## src/rtl/tick_timer_ctrl.sv

```systemverilog
// tick_timer_ctrl: prescaled tick generator with start/pause/stop control and a loadable down-counter
module tick_timer_ctrl #(
  parameter int CLK_HZ  = 50_000_000,
  parameter int TICK_HZ = 1,
  parameter int CNT_W   = 16
) (
  input  logic             clk_50mhz,
  input  logic             reset,
  input  logic             cfg_valid,
  output logic             cfg_ready,
  input  logic [CNT_W-1:0] cfg_load,
  input  logic             cfg_periodic,
  input  logic             start,
  input  logic             pause,
  input  logic             stop,
  output logic             tick,
  output logic             done,
  output logic [CNT_W-1:0] remaining,
  output logic [1:0]       state,
  output logic             busy
);
  localparam int DIV = CLK_HZ / TICK_HZ;
  localparam int PW = (DIV > 2) ? $clog2(DIV) : 1;
  localparam logic [PW-1:0] PMAX = PW'(DIV - 1);
  localparam logic [1:0] IDLE = 2'd0, RUN = 2'd1, PAUSE = 2'd2;

  if (DIV < 2) begin : g_bad_div
    $error("tick_timer_ctrl: CLK_HZ/TICK_HZ must be at least 2");
  end

  logic [PW-1:0]    pre;
  logic [CNT_W-1:0] reload;
  logic             periodic;
  logic [1:0]       state_next;
  logic             hs, wrap, last, go;

  assign hs   = cfg_valid & cfg_ready;
  assign wrap = (state == RUN) && (pre == PMAX);
  assign last = wrap && (remaining == CNT_W'(1));
  assign go   = start && !hs && (reload != '0);

  // state register
  always_ff @(posedge clk_50mhz)
    state <= reset ? IDLE : state_next;

  // next-state: stop wins, a one-shot terminal wrap overrides pause
  always_comb begin
    state_next = state;
    if (stop) state_next = IDLE;
    else if (state == IDLE) state_next = go ? RUN : IDLE;
    else if (state == RUN) state_next = (last && !periodic) ? IDLE : pause ? PAUSE : RUN;
    else if (state == PAUSE) state_next = start ? RUN : PAUSE;
    else state_next = IDLE;
  end

  // status outputs decoded from state
  always_comb begin
    cfg_ready = (state == IDLE);
    busy      = (state != IDLE);
  end

  // prescaler, tick/done strobes, remaining count and captured configuration
  always_ff @(posedge clk_50mhz) begin
    if (reset) begin
      pre       <= '0;
      tick      <= 1'b0;
      done      <= 1'b0;
      remaining <= '0;
      reload    <= '0;
      periodic  <= 1'b0;
    end else begin
      tick <= 1'b0;
      done <= 1'b0;
      if (stop) begin
        pre       <= '0;
        remaining <= reload;
      end else if (state == IDLE) begin
        if (hs) begin
          reload    <= cfg_load;
          remaining <= cfg_load;
          periodic  <= cfg_periodic;
        end else if (go) begin
          pre <= '0;
          if (remaining == '0) remaining <= reload;
        end
      end else if (state == RUN && (wrap || !pause)) begin
        pre <= wrap ? '0 : pre + 1'b1;
        if (wrap) begin
          tick      <= 1'b1;
          done      <= last;
          remaining <= last ? (periodic ? reload : '0) : remaining - 1'b1;
        end
      end
    end
  end
endmodule

```

## config.mk

```make
export PLATFORM = ihp-sg13g2
export DESIGN_NAME = tick_timer_ctrl
export DESIGN_NICKNAME = d
export VERILOG_FILES = /design/src/rtl/tick_timer_ctrl.sv
export SDC_FILE = /design/constraint.sdc
export NUM_CORES = 1
export LEC_CHECK = 0
export BUFFER_PORTS_ARGS = -buffer_cell sg13g2_buf_2
export CAP_MARGIN = 25
export CORE_MARGIN = 22
export CORE_UTILIZATION = 50
export DETAILED_ROUTE_END_ITERATION = 10
export GPL_ROUTABILITY_DRIVEN = 0
export PLACE_DENSITY = 0.76
export SETUP_SLACK_MARGIN = 0.05
export SLEW_MARGIN = 10
export SYNTH_ARGS = -nofsm -noshare
export SYNTH_HDL_FRONTEND = slang
export SYNTH_SLANG_ARGS = --single-unit
```

## constraint.sdc

```tcl
create_clock -name clk_50mhz -period 3.86 [get_ports clk_50mhz]
set_input_delay 0.386 -clock clk_50mhz [delete_from_list [all_inputs] [get_ports clk_50mhz]]
set_output_delay 0.386 -clock clk_50mhz [all_outputs]
set_load 0.1 [all_outputs]
```

## Word-level counts from Yosys, hierarchy flattened

Cells that the tools add are included.

- Div/mod/pow operators: 0
- Magnitude comparators: 0
- Shift-type cells: 0
- Mux-type cells: 22
- Add/sub/neg operators: 2
- Reductions and logical operators: 23
- Eq/ne operators: 8
- Multipliers: 0
- Bitwise gates (word level): 4

Operator list:

| cell | number |
|---|---|
| $mux W16 | 9 |
| $mux W26 | 5 |
| $add A26 B1 Y26 const B | 1 |
| $eq A26 B26 Y1 const B | 1 |
| $eq A16 B1 Y1 const B | 1 |
| $logic_not A16 Y1 | 1 |
| $reduce_bool A16 Y1 | 1 |
| $sub A16 B1 Y16 const B | 1 |
| $mux W2 | 6 |
| $ne A4 B1 Y1 const B | 2 |
| $logic_and A1 B1 Y1 | 6 |
| $reduce_and A3 Y1 | 2 |
| $reduce_bool A3 Y1 | 2 |
| $reduce_or A5 Y1 | 1 |
| $reduce_and A4 Y1 | 1 |
| $reduce_bool A2 Y1 | 2 |
| $reduce_or A4 Y1 | 1 |
| $logic_not A1 Y1 | 3 |
| $not A1 Y1 | 3 |
| $eq A2 B1 Y1 const B | 1 |
| $eq A2 B2 Y1 const B | 1 |
| $logic_not A2 Y1 | 1 |
| $mux W1 | 2 |
| $ne A2 B1 Y1 const B | 1 |
| other kinds (4) | 4 |

- Memories: 0
- Input bits: 23
- Word-level logic and storage cells: 66
- Memory bits (writable): 0
- Memory bits (read-only): 0
- Flip-flop bits (word level): 63
- Latch bits: 0

## Depth between registers and ports, before layout

Gate-level depths: netlist of the first run.

- Depth in word-level cells: 9
- Depth in mapped cells: 10
- Mapped depth without buffers: 7

## Least setup slack after synthesis of the first run

Ideal clock, no wire load.

- Path kind: register to register
- Start point: register state[1]
- End point: register pre[19]
- Path slack: 1.508 ns
- Arrival: 2.235 ns
- Buffers on the path: 1
- Clock period less this slack: 2.352 ns
- Stages on the path, launching flop included: 7
- Path through: dfrbpq_1 -> or2_1 -> buf_1 -> inv_1 -> nor4_1 -> a21o_1 -> a21o_1

- Longest elaborated chain between the ends: 7
- Elaborated cells on any way between the ends: 16

Ends and longest elaborated chain:

| item | RTL line | source |
|---|---|---|
| from (decl) | 19 | `output logic [1:0] state,` |
| from (signal assigned) | 44 | `state <= reset ? IDLE : state_next;` |
| $logic_not A2 Y1 * | 58 | `cfg_ready = (state == IDLE);` |
| net cfg_ready | 10 | `output logic cfg_ready,` |
| $and A1 B1 Y1 | 37 | `assign hs = cfg_valid & cfg_ready;` |
| $logic_not A1 Y1 | 40 | `assign go = start && !hs && (reload != '0);` |
| $logic_and A1 B1 Y1 (2 in series) | 40 |  |
| $ne A2 B1 Y1 (no line) | -- |  |
| $reduce_and A3 Y1 (no line) | -- |  |
| to (signal assigned) | 87 | `pre <= wrap ? '0 : pre + 1'b1;` |
| to (decl) | 31 | `logic [PW-1:0] pre;` |

The timed path passes the listed nets; every way through them passes the cells marked *. The select of a mux whose other input is x is not followed.
A chain may end at the register's enable or synchronous reset.

## Worst setup path in the final report of the first run

- Start point: register pre[13]
- End point: register remaining[12]

- Longest elaborated chain between the ends: 8
- Elaborated cells on any way between the ends: 13

Ends and longest elaborated chain:

| item | RTL line | source |
|---|---|---|
| $eq A26 B26 Y1 * | 38 | `assign wrap = (state == RUN) && (pre == PMAX);` |
| $logic_and A1 B1 Y1 * | 38 |  |
| $logic_and A1 B1 Y1 | 39 | `assign last = wrap && (remaining == CNT_W'(1));` |
| $mux W16 | 91 | `remaining <= last ? (periodic ? reload : '0) : remaining - 1'b1;` |
| $mux W16 | 88 | `if (wrap) begin` |
| $mux W16 | 86 | `end else if (state == RUN && (wrap \|\| !pause)) begin` |
| $mux W16 | 77 | `end else if (state == IDLE) begin` |
| $mux W16 | 74 | `if (stop) begin` |
| to (signal assigned) | 76 | `remaining <= reload;` |
| to (signal assigned) | 80 | `remaining <= cfg_load;` |
| to (signal assigned) | 91 |  |
| to (decl) | 18 | `output logic [CNT_W-1:0] remaining,` |

Mark *: on every way between the ends. The rest lies on a longest branch, timed or not. The select of a mux whose other input is x is not followed.

==> results.json, run 1 <==
{
  "portBuffers": 44,
  "hold_viol": 0,
  "place_hpwl_um": 11500,
  "status": "finished with violations",
  "numCtsBuffers": 17,
  "critical_path_class": "reg -> reg",
  "fillCellCount": 794,
  "slew_headroom_pct": 82.7,
  "final_nets": 588,
  "synth_warnings": 1,
  "r2r_cells": 7,
  "antenna_cells": 0,
  "setup_viol": 0,
  "worst_pin_slew_ns": 0.433,
  "place_ws_ns": 1.80,
  "antenna_found_initial": 0,
  "cpMostUsedCell": "nand4_1",
  "crit_family": "simple AND/OR/NAND/NOR gates",
  "cts-resized-gates": 0,
  "crit_required_ns": 4.06,
  "max_stage_delay_ns": 0.42,
  "hp-class": "in -> reg",
  "slew_viol_final": 0,
  "whs_endpoint": "reload[6]$_SDFFE_PP0P_",
  "postCtsHoldBufs": 0,
  "syn_area_per_cell_sq_um": 15.2,
  "fin_ws_ns": 1.73,
  "drv_fanout": 1,
  "cts_root_buf": "buf_4",
  "hold_depth": 2,
  "grt_pass1_wl_um": 22900,
  "clock_path_buffers": 2,
  "grt_max_degree": 17,
  "vias": 3621,
  "drc_errors": 0,
  "syn_inst": 459,
  "grt-ovfl-total": 0,
  "die-area_sq_um": 26200,
  "ant_nets": 0,
  "wire_per_inst_um": 25.7,
  "min_period_ns": 2.13,
  "drive_gt1_share_pct": 11.9,
  "worstPathCellList": "nand4_1, nor4_1, nand4_1, a22oi_1, nand2_2, buf_1, o21ai_1",
  "slowest_stage": "nand4_1",
  "skew_ns": 0.00588,
  "cts_max_level": 4,
  "ys_ff_latch": 63,
  "wl_metal3_um": 5870,
  "die_h_um": 162,
  "multi_input_area_sq_um": 3400,
  "route.metal4.wl_um": 736,
  "via_per_inst": 6.42,
  "max_cap_violations": 0,
  "setup_tns_ns": 0,
  "p_leak_uw": 0.390,
  "netlist_area_sq_um": 6950,
  "area_growth_pct": 14.5,
  "routed_wl_um": 14500,
  "fin_crit_sh_pct": 55.1,
  "tap_cells": 0,
  "clock.fmax_mhz": 470,
  "critPathLaunchType": "flip-flop",
  "r2r-start": "pre[13]$_SDFFE_PP0P_",
  "drt_iter0_drc": 234,
  "endpoint_kind": "flip-flop",
  "seqCellArea_sq_um": 3090,
  "ys_seq_area_share_pct": 44.4,
  "cts.reportedPaths.clkPinSlew_ns": 0.03,
  "die_w_um": 162,
  "post-cts-setup-buffer-count": 0,
  "r2r-end": "remaining[12]$_SDFFE_PP0P_",
  "track_usage_pct": 7.73,
  "ir_drop_uv": 1860,
  "cts_tree": "done",
  "wl_metal2_um": 7900,
  "cts.sinks": 63,
  "min_from": "reset",
  "clkLatencyLatePin_ns": 0.33,
  "dr.pass1.iters": 4,
  "cp.buffers_inverters": 1,
  "r2r_slack_ns": 1.73,
  "start_util_pct": 50.5,
  "cellPowerDensity_nw_per_um2": 202,
  "crit_arrival_ns": 2.32,
  "std_cell_rows": 31,
  "highest_layer": "Metal5",
  "rsz0062_at_grt": "false",
  "violations": "max-fanout violations",
  "io-pin-count": 45,
  "grt_pass1_vias": 3488,
  "core_sq_um": 13800,
  "path_max_fanout": 8,
  "yosys.cell_types.count": 33
}
-- cell families after synthesis --
kind of cell              synth area share (%)
and+or+nand+nor                           27.8
other                                    0.104
AOI/OAI and AO/OA                         16.5
buffers and inverters                     6.63
DFF                                       44.4
xor gates and xnor gates                  4.59
-- cells in the final DEF, fill, tap and decap left out --
| cell | netlist | routed |
|---|---|---|
| or4_1 | 7 | 7 |
| buf_1 | 26 | 21 |
| dfrbpq_1 | 63 | 63 |
| buf_8 | 4 | 16 |
| nor4_1 | 12 | 12 |
| o21ai_1 | 50 | 50 |
| and3_1 | 4 | 4 |
| a21o_1 | 9 | 9 |
| nand2_2 | 1 | 1 |
| inv_1 | 13 | 14 |
| nand2b_1 | 7 | 7 |
| buf_4 | 3 | 1 |
| or3_1 | 8 | 8 |
| and2_1 | 6 | 6 |
| a22oi_1 | 1 | 1 |
| buf_2 | 7 | 44 |
| a221oi_1 | 3 | 3 |
| tiehi | 1 | 63 |
| xor2_1 | 6 | 6 |
| or2_1 | 7 | 7 |
| nor2b_1 | 7 | 7 |
| nor2b_2 | 1 | 1 |
| nor4_2 | 3 | 3 |
| nand3_1 | 10 | 10 |
| xnor2_1 | 16 | 16 |
| and4_1 | 7 | 7 |
| nand4_1 | 16 | 16 |
| a21oi_1 | 58 | 58 |
| nor3_1 | 11 | 11 |
| nor3_2 | 1 | 1 |
| nor2_1 | 29 | 29 |
| nand3b_1 | 13 | 13 |
| nand2_1 | 49 | 49 |
-- per-stage QoR --
stage                     hold slack (ns)  instances  instance area [sq um]  total power, uW  util [%]
after detailed placement            0.297        546                   7570             1120      54.9
after floorplan                     0.271        521                   7400             1070         -
after CTS                           0.206        564                   7960             1620      57.8
after global placement              0.290        546                   7570             1110      54.9
final                               0.215        564                   7960             1610      57.8
after global routing                0.203        564                   7960             1660      57.8
-- metal layers --
layer / vias up / GRT usage (%)
Metal1: 1809 / -
Metal2: 1677 / 21.0
Metal3: 133 / 10.9
Metal4: 2 / 0.366
Metal5: - / 0
-- how the worst max path moves through the flow --
stage	startpoint	endpoint	slack, ns	cells after the start
after floorplan	state[1]$_SDFF_PP0_	pre[19]$_SDFFE_PP0P_	1.51	6
after global placement	pre[13]$_SDFFE_PP0P_	remaining[12]$_SDFFE_PP0P_	1.99	7
after detailed placement	pre[13]$_SDFFE_PP0P_	remaining[12]$_SDFFE_PP0P_	1.80	7
after CTS	pre[13]$_SDFFE_PP0P_	remaining[12]$_SDFFE_PP0P_	1.79	7
after global routing	pre[13]$_SDFFE_PP0P_	remaining[12]$_SDFFE_PP0P_	1.55	7
final	pre[13]$_SDFFE_PP0P_	remaining[12]$_SDFFE_PP0P_	1.73	7
-- cells in the mapped netlist (all sizes together) --
master | instances | area (sq um)
nand3 | 10 | 90.7
or2 | 7 | 63.5
and4 | 7 | 102
o21ai | 50 | 454
a21oi | 58 | 526
tiehi | 1 | 7.26
nand3b | 13 | 165
and2 | 6 | 54.4
nor2b | 8 | 76.2
nand4 | 16 | 174
xor2 | 6 | 87.1
nor3 | 12 | 116
xnor2 | 16 | 232
nor2 | 29 | 210
a221oi | 3 | 43.5
dfrbpq | 63 | 3090
nand2b | 7 | 63.5
inv | 13 | 70.8
nand2 | 50 | 367
a21o | 9 | 114
nor4 | 15 | 196
a22oi | 1 | 10.8
and3 | 4 | 50.8
buf | 40 | 390
or4 | 7 | 102
or3 | 8 | 102
-- sequential cells by signal, indices dropped and copies added (netlist names) --
register / count
pre: 26
periodic: 1
tick: 1
reload: 16
done: 1
state: 2
remaining: 16
-- cell type report --
class	count	share of cell area [%]
multi-input cells	342	42.7
repair buffers	65	6.93
flip-flops and latches	63	38.8
tie cells	63	5.74
clock inverters	1	0.0684
clock buffers	17	4.92
inverters	13	0.889
-- report_power, final --
part,internal [uW],switching (uW)
Clock,312,185
Combinational,60.4,129
Sequential,907,14.8
Total,1280,329
No activity file was read; power rests on OpenSTA's default activity.
==> inputs of run 2 (changes only) <==
PLACE_DENSITY = 0.79   (was 0.76)
clock period = 1.75 ns   (was 3.86 ns; I/O delays follow)
==> results.json, run 2 (synthesized netlist as in run 1, its figures left out) <==
{
  "routed_wl_um": 14500,
  "seq_power_share_pct": 55.3,
  "r2r_cells": 9,
  "antenna_found_initial": 0,
  "r2r_slack_ns": 0.18,
  "hold_viol": 0,
  "cts_max_level": 4,
  "top_regs": "pre x26, reload x16, remaining x16",
  "clock.fmax_mhz": 635,
  "layout_commonest_cell": "tiehi",
  "drive_gt1_share_pct": 13.4,
  "io-pin-count": 45,
  "final_cell_mix": "tiehi (63), dfrbpq_1 (60), a21oi_1 (58), buf_1 (54)",
  "numCtsBuffers": 17,
  "ir_drop_uv": 7570,
  "switching_share_pct": 20.5,
  "critical_path_class": "reg -> reg",
  "rsz0062_at_grt": "false",
  "final_nets": 616,
  "grt_max_degree": 17,
  "clock_path_buffers": 2,
  "fin_crit_sh_pct": 89.9,
  "cts.sinks": 63,
  "hp-class": "in -> reg",
  "endpoint": "remaining[4]$_SDFFE_PP0P_",
  "cellPowerDensity_nw_per_um2": 441,
  "power.share.clock_pct": 32.6,
  "fin_ws_ns": 0.176,
  "slew_viol_final": 0,
  "setup_viol": 0,
  "endpoint_kind": "flip-flop",
  "place_ws_ns": 0.0461,
  "grt_pass1_vias": 3535,
  "setup_tns_ns": 0,
  "combPwrFrac_pct": 12.1,
  "via_per_inst": 6.17,
  "max_cap_violations": 0,
  "place_hpwl_um": 11400,
  "clkLatencyLatePin_ns": 0.34,
  "hold_depth": 3,
  "final_core_util_pct": 60.5,
  "whs_ns": 0.0280,
  "dr.pass1.iters": 5,
  "area_growth_pct": 19.8,
  "crit_arrival_ns": 1.78,
  "cts.reportedPaths.clkPinSlew_ns": 0.03,
  "die_w_um": 162,
  "power_uw": 3680,
  "antenna_cells": 0,
  "die-area_sq_um": 26200,
  "ant_nets": 0,
  "die_h_um": 162,
  "drt_iter0_drc": 279,
  "largest-register": "pre",
  "grt_pass1_wl_um": 23000,
  "critPathLaunchType": "flip-flop",
  "std_cell_rows": 31,
  "status": "finished with violations",
  "core_sq_um": 13800,
  "switching_power_uw": 753,
  "grt-ovfl-total": 0,
  "fillCellCount": 746,
  "crit_required_ns": 1.96,
  "worst_pin_slew_ns": 0.402,
  "cts_root_buf": "buf_4",
  "r2r-end": "remaining[4]$_SDFFE_PP0P_",
  "r2r-start": "remaining[10]$_SDFFE_PP0P_",
  "track_usage_pct": 7.75,
  "path_max_fanout": 5,
  "drc_errors": 0,
  "worstSetupStartpoint": "remaining[10]$_SDFFE_PP0P_",
  "slew_headroom_pct": 84.0,
  "portBuffers": 44,
  "largest_register_ffs": 26,
  "min_period_ns": 1.57,
  "p_leak_uw": 0.378,
  "cts_tree": "done",
  "tap_cells": 0,
  "vias": 3733,
  "start_util_pct": 50.5,
  "skew_ns": 0.00735,
  "violations": "max-fanout violations",
  "wire_per_inst_um": 24.0,
  "p_int_uw": 2920,
  "drv_fanout": 1
}
run 2: changes by cell type in the layout (fill, tap and decap cells not counted), sizes merged:
cell / previous run / this run
buf: 82 / 122
dlygate4sd3: 0 / 1
run 2: what timing repair did:
item / CTS / global route
setup endpoints to repair: 4 / 31
gates resized for setup: 0 / 4
setup buffers: 2 / 9
endpoints found under the hold margin: 0 / 1
hold buffers: 0 / 1
pin swaps: 1 / 10
run 2: routing by layer:
metal | global-route usage, % | wire length [um] | vias to the layer above
Metal2 | 20.6 | 7690 | 1694
Metal4 | 0.175 | 890 | 0
Metal1 | - | - | 1881
Metal3 | 11.4 | 5970 | 158
Metal5 | 0 | 0 | -
run 2: worst min-delay path by stage:
stage	slack (ns)	start	end
floorplan	0.27	pre[20]$_SDFFE_PP0P_	pre[20]$_SDFFE_PP0P_
global placement	0.29	pre[25]$_SDFFE_PP0P_	pre[25]$_SDFFE_PP0P_
detailed placement	0.29	pre[25]$_SDFFE_PP0P_	pre[25]$_SDFFE_PP0P_
CTS	0.01	cfg_load[7]	reload[7]$_SDFFE_PP0P_
global route	0.006	cfg_load[7]	reload[7]$_SDFFE_PP0P_
finish	0.03	cfg_load[7]	reload[7]$_SDFFE_PP0P_
run 2: power groups by stage:
stage | combinational [uW] | clock (uW) | sequential (uW)
2_1_floorplan | 243 | 0 | 2120
3_3_place_gp | 422 | 0 | 2050
3_5_place_dp | 429 | 0 | 2050
4_1_cts | 432 | 1220 | 2030
5_1_grt | 479 | 1280 | 2030
6_report | 445 | 1200 | 2030
run 2: area by class of cell:
class / count / area, sq um / share of cell area [%]
clock buffer: 30 / 486 / 5.84
clock inverter: 1 / 5.44 / 0.0653
inverter: 13 / 76.2 / 0.915
multi-input combinational: 342 / 3430 / 41.2
sequential: 63 / 3090 / 37.1
tie: 63 / 457 / 5.49
timing repair buffer: 93 / 782 / 9.39
run 2: critical path: stages (launching register included):
cell      delay [ns]
dfrbpq_1        0.22
or4_1           0.27
nor3_2          0.16
nand4_1         0.17
a22oi_1         0.17
buf_2           0.12
buf_1           0.08
buf_1           0.12
nand3b_1        0.10
o21ai_1         0.05
run 2: through the flow:
stage / std cells / cell area, sq um
final: 605 / 8330
after global routing: 605 / 8330
after CTS: 595 / 8200
after detailed placement: 562 / 7700
after global placement: 562 / 7700
after floorplan: 521 / 7420
==> inputs of run 3 (changes only) <==
BUFFER_PORTS_ARGS = default   (was -buffer_cell sg13g2_buf_2)
DONT_BUFFER_PORTS = 1   (was default)
PLACE_DENSITY = 0.75   (was 0.79)
==> results.json, run 3 (synthesized netlist as in run 1, its figures left out) <==
{
  "routed_wl_um": 15000,
  "grt-ovfl-total": 0,
  "ant_nets": 0,
  "track_usage_pct": 7.88,
  "final_cells": 594,
  "drv_fanout": 1,
  "grt_max_degree": 18,
  "skew_ns": 0.00412,
  "clock.fmax_mhz": 619,
  "tap_cells": 0,
  "clock_path_buffers": 2,
  "fin_ws_ns": 0.134,
  "setup_viol": 0,
  "crit_required_ns": 1.94,
  "area_growth_pct": 20.1,
  "hp-class": "in -> reg",
  "fillCellCount": 739,
  "layout_commonest_cell": "buf_1",
  "hold_viol": 0,
  "final_cell_mix": "buf_1 (67), tiehi (63), dfrbpq_1 (61), a21oi_1 (58), o21ai_1 (50)",
  "cts_tree": "done",
  "vias": 3742,
  "critical_path_class": "reg -> reg",
  "worst_pin_slew_ns": 0.521,
  "grt.metal4_usage_pct": 0.0698,
  "dr.pass1.iters": 4,
  "p_leak_uw": 0.378,
  "largest_register_ffs": 26,
  "grt_pass1_vias": 3522,
  "drt_iter0_drc": 190,
  "fin_crit_sh_pct": 92.3,
  "violations": "max-fanout violations",
  "grtUsagemetal3_pct": 11.6,
  "via_per_inst": 6.30,
  "status": "finished with violations",
  "portBuffers": 0,
  "largest-register": "pre",
  "path_max_fanout": 8,
  "core_sq_um": 13800,
  "top_regs": "pre x26, reload x16, remaining x16",
  "grt-busiest-layer": "Metal2",
  "place_ws_ns": 0.0187,
  "drc_errors": 0,
  "power_uw": 3670,
  "start_util_pct": 50.5,
  "max_cap_violations": 0,
  "critPathLaunchType": "flip-flop",
  "final_nets": 605,
  "antenna_found_initial": 0,
  "cts_root_buf": "buf_4",
  "die_h_um": 162,
  "cts_max_level": 4,
  "slew_viol_final": 0,
  "antenna_cells": 0,
  "rsz0062_at_grt": "true",
  "clkLatencyLatePin_ns": 0.32,
  "cellPowerDensity_nw_per_um2": 439,
  "endpoint_kind": "flip-flop",
  "min_period_ns": 1.62,
  "multi_input_area_sq_um": 3440,
  "place_hpwl_um": 11200,
  "ir_drop_uv": 6060,
  "std_cell_rows": 31,
  "die_w_um": 162,
  "setup_tns_ns": 0,
  "grt_pass1_wl_um": 23400,
  "cts.reportedPaths.clkPinSlew_ns": 0.03,
  "numCtsBuffers": 17,
  "cts.sinks": 63,
  "dp_cells": 530,
  "wire_per_inst_um": 25.2,
  "grt_util_metal2_pct": 21.0,
  "slew_headroom_pct": 79.2,
  "die-area_sq_um": 26200,
  "crit_arrival_ns": 1.80,
  "seqCellArea_sq_um": 3090,
  "io-pin-count": 45,
  "final_core_util_pct": 60.6,
  "drive_gt1_share_pct": 6.73
}
run 3: cell types whose count changed in the layout (fill, tap and decap cells not counted):
| cell | change |
|---|---|
| buf_1 | +13 |
| dfrbpq_2 | -1 |
| nor2_2 | +2 |
| and4_1 | -1 |
| nor2_1 | -2 |
| and4_2 | +1 |
| buf_2 | -43 |
| dlygate4sd3_1 | +19 |
| dfrbpq_1 | +1 |
run 3: final timing paths:
path                              from              endpoint  slack, ns  cells after the start
setup / recovery   pre[2]$_SDFFE_PP0P_   pre[4]$_SDFFE_PP0P_       0.13                      8
hold / removal                   reset  pre[25]$_SDFFE_PP0P_       0.02                      2
setup reg to reg   pre[2]$_SDFFE_PP0P_   pre[4]$_SDFFE_PP0P_       0.13                      8
hold reg to reg   pre[20]$_SDFFE_PP0P_  pre[20]$_SDFFE_PP0P_       0.30                      2
run 3: worst max-delay path: stages (launching register included):
cell	delay [ns]
dfrbpq_1	0.25
nand4_1	0.23
buf_1	0.16
or2_1	0.18
nor4_2	0.16
nor2_1	0.07
buf_1	0.15
or3_1	0.18
a21oi_1	0.09
run 3: timing repair:
action                                  CTS  global route
endpoints found under the setup margin   21            23
pin swaps                                 1             7
setup buffers                             1             9
hold buffers                             20             0
resized for setup                         1             6
endpoints found under the hold margin    18             0
run 3: where the power goes:
group          switching [uW]  internal (uW)  total [uW]
combinational             293            150         444
clock                     427            772        1200
sequential               23.4           2000        2020
run 3: cell type report:
type	count	area share [%]
inverters	13	0.912
clock buffers	30	5.82
clock inverters	1	0.0652
multi-input cells	342	41.2
repair buffers	82	9.54
tie cells	63	5.47
flip-flops and latches	63	37.0
run 3: layer usage:
layer	vias to the layer above	part of all wire, %	wire (um)
Metal5	-	0.047	7
Metal4	2	6.0	902
Metal3	146	42	6230
Metal2	1735	52	7820
Metal1	1859	-	-
run 3: stage by stage:
step                cell area [sq um]  hold WS, ns
floorplan                        7420        0.271
global placement                 7380        0.241
detailed placement               7380        0.242
CTS                              8230      0.00793
global route                     8350      0.00790
finish                           8350       0.0222
